File: src/rtl/panel_input_conditioner.sv
// Front-panel conditioner: synchronise, debounce and edge-detect panel keys and the code bus.
// Long-press detector on btn6 is built only when PANEL_LONG_PRESS_EN is defined.
module panel_input_conditioner #(
  parameter int unsigned DEBOUNCE_CYCLES   = 4000,
  parameter int unsigned SW_STABLE_CYCLES  = 4000,
  parameter int unsigned LONG_PRESS_CYCLES = 1000000,
  parameter int unsigned CNT_W             = 20
) (
  input  logic       clk,
  input  logic       rst_n,
  input  logic       sw7,
  input  logic       start,
  input  logic       btn6,
  input  logic [6:0] sw_input,
  output logic       power_on,
  output logic       start_pulse,
  output logic       confirm_pulse,
  output logic [6:0] sw_code,
  output logic       sw_update,
  output logic       long_press
);

  localparam logic [CNT_W-1:0] DbLast = CNT_W'(DEBOUNCE_CYCLES - 1);
  localparam logic [CNT_W-1:0] SwLast = CNT_W'(SW_STABLE_CYCLES - 1);
  localparam logic [CNT_W-1:0] One    = CNT_W'(1);

  if (((64'(1) << CNT_W) <= 64'(DEBOUNCE_CYCLES)) ||
      ((64'(1) << CNT_W) <= 64'(SW_STABLE_CYCLES)) ||
      ((64'(1) << CNT_W) <= 64'(LONG_PRESS_CYCLES))) begin : g_cnt_w_chk
    $error("CNT_W too narrow for cycle parameters");
  end

  // key channel index: 0 = sw7 (power), 1 = start, 2 = btn6
  logic [2:0]            key_s1_q, key_s2_q;
  logic [2:0]            deb_q, deb_d, deb_dly_q;
  logic [2:0][CNT_W-1:0] kcnt_q, kcnt_d;

  logic [6:0]            bus_s1_q, bus_s2_q, bus_prev_q;
  logic [CNT_W-1:0]      sw_cnt_q, sw_cnt_d;
  logic [6:0]            sw_code_q, sw_code_d;
  logic                  bus_stable, bus_load;

  logic start_pulse_q, start_pulse_d;
  logic confirm_pulse_q, confirm_pulse_d;
  logic sw_update_q, sw_update_d;

  always_comb begin
    deb_d  = deb_q;
    kcnt_d = kcnt_q;
    for (int i = 0; i < 3; i++) begin
      if (key_s2_q[i] == deb_q[i]) begin
        kcnt_d[i] = '0;
      end else if (kcnt_q[i] >= DbLast) begin
        deb_d[i]  = key_s2_q[i];
        kcnt_d[i] = '0;
      end else begin
        kcnt_d[i] = kcnt_q[i] + One;
      end
    end
  end

  assign start_pulse_d   = deb_q[1] & ~deb_dly_q[1] & deb_q[0];
  assign confirm_pulse_d = deb_q[2] & ~deb_dly_q[2] & deb_q[0];

  // sw_code follows the bus even when powered off; only the pulse is gated
  assign bus_stable  = (bus_s2_q == bus_prev_q);
  assign bus_load    = bus_stable && (sw_cnt_q >= SwLast) &&
                       (bus_s2_q != sw_code_q);
  assign sw_cnt_d    = !bus_stable          ? '0 :
                       (sw_cnt_q >= SwLast) ? sw_cnt_q :
                                              sw_cnt_q + One;
  assign sw_code_d   = bus_load ? bus_s2_q : sw_code_q;
  assign sw_update_d = bus_load & deb_q[0];

  always_ff @(posedge clk or negedge rst_n) begin
    if (!rst_n) begin
      key_s1_q        <= '0;
      key_s2_q        <= '0;
      deb_q           <= '0;
      deb_dly_q       <= '0;
      kcnt_q          <= '0;
      bus_s1_q        <= '0;
      bus_s2_q        <= '0;
      bus_prev_q      <= '0;
      sw_cnt_q        <= '0;
      sw_code_q       <= '0;
      start_pulse_q   <= 1'b0;
      confirm_pulse_q <= 1'b0;
      sw_update_q     <= 1'b0;
    end else begin
      key_s1_q        <= {btn6, start, sw7};
      key_s2_q        <= key_s1_q;
      deb_q           <= deb_d;
      deb_dly_q       <= deb_q;
      kcnt_q          <= kcnt_d;
      bus_s1_q        <= sw_input;
      bus_s2_q        <= bus_s1_q;
      bus_prev_q      <= bus_s2_q;
      sw_cnt_q        <= sw_cnt_d;
      sw_code_q       <= sw_code_d;
      start_pulse_q   <= start_pulse_d;
      confirm_pulse_q <= confirm_pulse_d;
      sw_update_q     <= sw_update_d;
    end
  end

  assign power_on      = deb_q[0];
  assign start_pulse   = start_pulse_q;
  assign confirm_pulse = confirm_pulse_q;
  assign sw_code       = sw_code_q;
  assign sw_update     = sw_update_q;

`ifdef PANEL_LONG_PRESS_EN
  localparam logic [CNT_W-1:0] LpMax  = CNT_W'(LONG_PRESS_CYCLES);
  localparam logic [CNT_W-1:0] LpLast = CNT_W'(LONG_PRESS_CYCLES - 1);

  logic             lp_hold;
  logic [CNT_W-1:0] lp_cnt_q, lp_cnt_d;
  logic             long_press_q, long_press_d;

  // counter parks at LpMax so the pulse fires once per debounced hold
  assign lp_hold      = deb_q[2] & deb_q[0];
  assign lp_cnt_d     = !lp_hold          ? '0 :
                        (lp_cnt_q < LpMax) ? lp_cnt_q + One :
                                             lp_cnt_q;
  assign long_press_d = lp_hold && (lp_cnt_q == LpLast);

  always_ff @(posedge clk or negedge rst_n) begin
    if (!rst_n) begin
      lp_cnt_q     <= '0;
      long_press_q <= 1'b0;
    end else begin
      lp_cnt_q     <= lp_cnt_d;
      long_press_q <= long_press_d;
    end
  end

  assign long_press = long_press_q;
`else
  assign long_press = 1'b0;
`endif

endmodule

File: config.mk
export PLATFORM = asap7
export DESIGN_NAME = panel_input_conditioner
export DESIGN_NICKNAME = d
export VERILOG_FILES = /design/src/rtl/panel_input_conditioner.sv
export SDC_FILE = /design/constraint.sdc
export NUM_CORES = 1
export LEC_CHECK = 0
export ABC_CLOCK_PERIOD_IN_PS = 581
export BUFFER_PORTS_ARGS = -buffer_cell BUFx2_ASAP7_75t_R
export CORE_AREA = 1 1 14.3 19.7
export CORNER = WC
export CTS_CLUSTER_DIAMETER = 25
export CTS_CLUSTER_SIZE = 12
export DETAILED_ROUTE_END_ITERATION = 10
export DIE_AREA = 0 0 15.3 20.7
export REMOVE_ABC_BUFFERS = 1
export SYNTH_ARGS = -nofsm -noshare
export SYNTH_HDL_FRONTEND = slang
export SYNTH_SLANG_ARGS = --single-unit
export TNS_END_PERCENT = 10
File: constraint.sdc
# times in ps, capacitances in fF
create_clock -name clk -period 581 [get_ports clk]
set_input_delay 29.05 -clock clk [delete_from_list [all_inputs] [get_ports clk]]
set_output_delay 29.05 -clock clk [all_outputs]
set_load 5 [all_outputs]
==> results of run 1 <==
[layout make-up]
class	count	share of cell area, %
flip-flops and latches	98	50.49
multi-input cells	201	28.29
tie cells	99	5.885
repair buffers	55	5.548
well taps	136	5.389
clock buffers	13	2.100
inverters	33	1.962
clock inverters	3	0.3368
[synthesized netlist by cell type, types with 2 or more instances]
library cell,n
AO21x1,5
AND2x4,2
AND3x1,44
AND2x2,6
OA21x2,8
AOI21x1,4
BUFx2,5
XNOR2x2,2
NOR2x1,9
OR2x2,8
OAI21x1,10
AND4x1,4
XOR2x2,23
OR4x1,13
OR5x1,6
BUFx3,2
NAND2x1,32
OA211x2,3
DFFASRHQNx1,98
OR3x1,15
INVx1,33
OR3x2,2
[state kept, by name, indices dropped and copies added, names as in the netlist]
register / cells
sw_update: 1
bus_s1_q: 7
sw_code: 7
deb_dly_q: 2
sw_cnt_q: 20
key_s2_q: 3
bus_prev_q: 7
deb_q: 3
key_s1_q: 3
start_pulse: 1
confirm_pulse: 1
bus_s2_q: 7
kcnt_q: 36
[power by group]
part	leakage, µW	internal (µW)	switching [µW]
clock network	0.0305	39.9	49.2
registers	0.197	99.9	2.88
logic	0.408	8.23	10.8
total	0.636	148	62.8
[worst max-delay path: stages (launching register included)]
cell and delay (ps):
DFFASRHQNx1 121, OR5x1 102, OR3x1 71, OR4x1 78, XOR2x2 57, AND2x2 28
[final timing paths]
kind | depth (start not counted) | end | start | slack (ps)
min in group clk | 4 | key_s1_q[1] | start | 7
max in group asynchronous | 3 | deb_dly_q[1] | rst_n | 413
worst max register to register | 5 | kcnt_q[50] | kcnt_q[40] | 97
worst max-delay path | 5 | kcnt_q[50] | kcnt_q[40] | 97
worst min register to register | 1 | bus_s2_q[4] | bus_s1_q[4] | 64
worst min-delay path | 2 | bus_s1_q[4] | rst_n | -5
[cells by family (layout without fill, tap and decap cells)]
group                  Yosys count  after routing  share of synthesized area, %
flip-flops                      98             98                         61.72
AO/OA/AOI/OAI                   30             30                         5.378
AND/OR/NAND/NOR                146            146                         22.55
XOR/XNOR                        25             25                         6.662
buffers and inverters           41            104                         3.537
other                            2             99                        0.1453
[repair_timing]
action / CTS / global route
endpoints found under the hold margin: 75 / 0
setup endpoints to repair: 0 / 0
hold buffers: 31 / 0
[per-layer routing]
layer  GRT usage [%]  routed length, µm  vias to the layer above  share of wire (%)
M6                 0                  0                        0                  0
M5             1.144                 24                        0                2.7
M1                 -                  -                     1349                  -
M7                 0                  0                        -                  0
M2             8.003                347                     2004                 38
M4            0.9868                 42                       26                4.7
M3             7.969                488                      113                 54
[metrics by stage]
stage | cells | hold WS [ps] | power (µW) | utilization (%) | worst slack [ps]
6_report | 638 | -4.813 | 211.5 | 30.29 | 96.74
3_5_place_dp | 591 | 35.96 | 122.8 | 28.63 | 101.0
3_3_place_gp | 591 | 35.88 | 122.5 | 28.63 | 106.5
5_1_grt | 638 | 0.7205 | 219.5 | 30.29 | 81.16
2_1_floorplan | 431 | 0.8022 | 117.5 | - | 116.5
4_1_cts | 638 | 2.611 | 213.6 | 30.29 | 93.05
==> impl_results.md, run 1 <==
* Run status: finished with violations
* Failing checks: negative hold slack
* Power per cell area at 2874 mW/mm²
* CP Max Fanout at 5
* Grt ovf at 0
* Top FF cell, synth: DFFASRHQNx1
* Post-CTS setup buffers at 0
* Io pins at 24
* Largest cells by area after synthesis: DFFASRHQNx1, AND3x1, XOR2x2, NAND2x1, INVx1
* Fillers at 1,064
* CTS tree: done
* Worst skew pair latency at 96 ps
* Share of layout cells above drive strength 1 at 25.50%
* MaxCap Viol Count at 0
* Core area at 242.9 µm²
* First-pass GRT wire length at 1564 µm
* Register area at 37.15 µm²
* Post-synthesis register bit count at 98
* Die height at 20.70 µm
* Final instance area at 73.59 µm²
* Tmin final at 484.3 ps
* Worst EP required at 647 ps
* Final setup violating endpoints at 0
* Initial cell density of the core at 24.78%
* Routability cong. at 0.5180
* Worst Setup Path Type: flop to flop
* Placement row count at 68
* PortBufs at 22
* DR vias at 3,492
* Multi-input combinational cell area at 20.82 µm²
* Synth area leader: DFFASRHQNx1
* Startpoint types: flop
* Unrepaired setup endpoints after global routing: no
* H-tree depth at 3
* Gr usage total at 3.724%
* Fin. Hold Viols at 3
* Final WL at 902 µm
* HP Class: input pin to asynchronous set/reset pin
* Max Slew Vio Count at 0
* Mapped Area at 60.19 µm²
* WHS at -4.813 ps
* Vias per cell at 5.473
* DP Area at 69.53 µm²
* Cells after Synth at 342
* Synthesized area per cell at 0.1760 µm²
* DR pass1 iterations at 3
* Synth cell types at 30
* Area Overhead vs Synth at 22.26%
* Ys Warns at 1
* Final clock skew at 8.710 ps
* ANT nets after route at 0
* Wire per inst at 1.414 µm
* Clk slew on worst S/H paths at 40 ps
* DRT iter0 DRCs at 62
* Achievable frequency at 2065 MHz
* Leakage power total at 0.6360 µW
* Post-CTS Resized at 0
* Clock buffer depth at 2
* Die area at 316.7 µm²
* Sink Count at 98
* # DRC at 0
* Final Cycle Share at 83.35%
* CTS root buf: BUFx4
* Die width at 15.30 µm
* Final #Nets at 509
* Relative slew slack at 20.98%
* Number of global-route vias before repair at 3,409
* DPL Wire Length at 650.3 µm
* Crit path DAT at 550 ps
* Maximum vdd drop at 0.0009686 V
* Largest net degree at the start of global routing at 67
* Sequential fraction of the synthesis area at 61.72%
* Element type at the critical path end: flop
* Ant. Diodes at 0
* Worst-Margin Slew at 252.9 ps
* Final setup TNS at 0 ps
* Commonest non-fill, non-tap cells in the layout: DFFASRHQNx1, TIEHIx1, BUFx2, AND3x1, INVx1
* CTS buffer count at 9
* Synth top area share at 61.72%
* Ys async rst share at 100.0%
Note: power is estimated with default switching activity, not from simulation.
==> run 2: changes to the inputs <==
--- a/config.mk
+++ b/config.mk
@@ -5,7 +5,7 @@
 export SDC_FILE = /design/constraint.sdc
 export NUM_CORES = 1
 export LEC_CHECK = 0
-export ABC_CLOCK_PERIOD_IN_PS = 581
+export ABC_CLOCK_PERIOD_IN_PS = 478
 export BUFFER_PORTS_ARGS = -buffer_cell BUFx2_ASAP7_75t_R
 export CORE_AREA = 1 1 14.3 19.7
 export CORNER = WC
==> constraint.sdc (replaced) <==
# times in ps, capacitances in fF
create_clock -name clk -period 478 [get_ports clk]
set_input_delay 23.9 -clock clk [delete_from_list [all_inputs] [get_ports clk]]
set_output_delay 23.9 -clock clk [all_outputs]
set_load 5 [all_outputs]
==> run 2 against run 1 <==
Against the previous run:
- wire length is 3.8% higher
- critical endpoint unchanged
- sequential cell count did not move
- maximum frequency increased by 6.0%
- final cell count rose by 4.1%
- global-route usage grew 0.15 points
- the flow now finishes without violations
- clock skew fell by 0.52 ps
==> impl_results.md, run 2 (same netlist as run 1, synthesis figures left out) <==
* CP bufs+invs at 0
* Die area at 316.7 µm²
* Core area at 242.9 µm²
* Biggest register: kcnt_q
* Leakage power total at 0.6700 µW
* Die width at 15.30 µm
* Wire per inst at 1.410 µm
* Maximum vdd drop at 0.001086 V
* CTS tree: done
* Overall Power at 261.4 µW
* Worst Setup Path Type: flop to flop
* DRT iter0 DRCs at 83
* Final Cycle Share at 95.61%
* Placement row count at 68
* Worst path max stage delay at 114 ps
* Reg2reg start: kcnt_q[42]
* Max Slew Vio Count at 0
* CP delay by family, top: simple AND/OR/NAND/NOR gates
* Element type at the critical path end: flop
* DR vias at 3,584
* Final setup violating endpoints at 0
* Unrepaired setup endpoints after global routing: no
* HP Class: input pin to asynchronous set/reset pin
* Io pins at 24
* R2R depth at 5
* Final clock skew at 8.193 ps
* Relative slew slack at 53.08%
* Clk slew on worst S/H paths at 43 ps
* Final #Nets at 535
* Achievable frequency at 2188 MHz
* Initial cell density of the core at 24.78%
* DPL Wire Length at 662.8 µm
* Sequence of cells on the critical path: OR5x1, OR3x1, OR4x1, XOR2x2, AND2x2
* Largest register FFs at 36
* CTS buffer count at 9
* Crit-path slowest cell: DFFASRHQNx1
* R2R Setup Slk at 21 ps
* Largest regs: kcnt_q (36), sw_cnt_q (20)
* DP Area at 70.58 µm²
* ANT nets after route at 0
* MaxCap Viol Count at 0
* Ant. Diodes at 0
* Sink Count at 98
* FF-to-FF End: kcnt_q[50]
* Grt ovf at 0
* CP Max Fanout at 5
* Worst EP required at 545 ps
* Final setup TNS at 0 ps
* H-tree depth at 3
* PortBufs at 22
* Clock buffer depth at 2
* Final WL at 936 µm
* Fin. Hold Viols at 0
* Final instance area at 75.63 µm²
* Die height at 20.70 µm
* Routability cong. at 0.5163
* # DRC at 0
* Run status: complete, no violations
* Worst skew pair latency at 97 ps
* Power per cell area at 3457 mW/mm²
* DR pass1 iterations at 3
* Largest net degree at the start of global routing at 60
* Tmin final at 457.0 ps
* CTS root buf: BUFx4
* Vias per cell at 5.398
* Number of global-route vias before repair at 3,519
* Share of layout cells above drive strength 1 at 29.17%
* Crit path DAT at 524 ps
* First-pass GRT wire length at 1590 µm
* Gr usage total at 3.872%
* Area Overhead vs Synth at 25.65%
* WHS at 7.882 ps
* Startpoint types: flop
* Worst-Margin Slew at 150.2 ps
* Commonest non-fill, non-tap cells in the layout: DFFASRHQNx1, TIEHIx1, BUFx2, AND3x1, INVx1
==> run 2: cell type report <==
class                           count  area [µm²]
Clock buffer                       13       1.575
Clock inverter                      3      0.2333
Fill cell                        1086       167.3
Inverter                           33       1.443
Multi-Input combinational cell    201       20.82
Sequential cell                    98       37.15
Tap cell                          136       3.966
Tie cell                           99       4.330
Timing Repair Buffer               81       6.109
==> run 2: metrics by stage <==
step	instances	setup slack [ps]	util (%)
CTS	664	21.43	31.13
global placement	605	38.69	29.06
floorplan	431	13.48	-
finish	664	20.97	31.13
global route	664	11.44	31.13
detailed placement	605	30.68	29.06
==> run 2: worst max path at each step <==
stage	startpoint	to	cells past startpoint
3_5_place_dp	kcnt_q[42]	kcnt_q[50]	5
2_1_floorplan	kcnt_q[40]	kcnt_q[50]	5
5_1_grt	kcnt_q[42]	kcnt_q[50]	5
4_1_cts	kcnt_q[42]	kcnt_q[50]	5
3_3_place_gp	kcnt_q[42]	kcnt_q[50]	5
6_report	kcnt_q[42]	kcnt_q[50]	5
==> run 2: per-layer routing <==
metal / vias to the layer above / wire (µm) / track usage [%]
M1: 1401 / - / -
M2: 2050 / 350 / 7.976
M3: 108 / 509 / 8.223
M4: 25 / 46 / 1.113
M5: 0 / 28 / 1.551
M6: 0 / 0 / 0
M7: - / 0 / 0
==> run 2: repair_timing <==
| action | 4_1_cts | 5_1_grt |
|---|---|---|
| hold buffers | 43 | 0 |
| hold endpoints to repair | 69 | 0 |
| setup buffers | 0 | 0 |
==> run 2: power by group <==
group | switching [µW] | internal [µW]
combinational | 14.8 | 12.1
sequential | 2.49 | 121
clock | 60.4 | 49.5
==> run 2: worst register-to-register path, delay by kind of cell (launching register included) <==
| kind | cells | stage delay [ps] |
|---|---|---|
| simple gates | 4 | 257 |
| flops | 1 | 114 |
| xor+xnor | 1 | 58 |
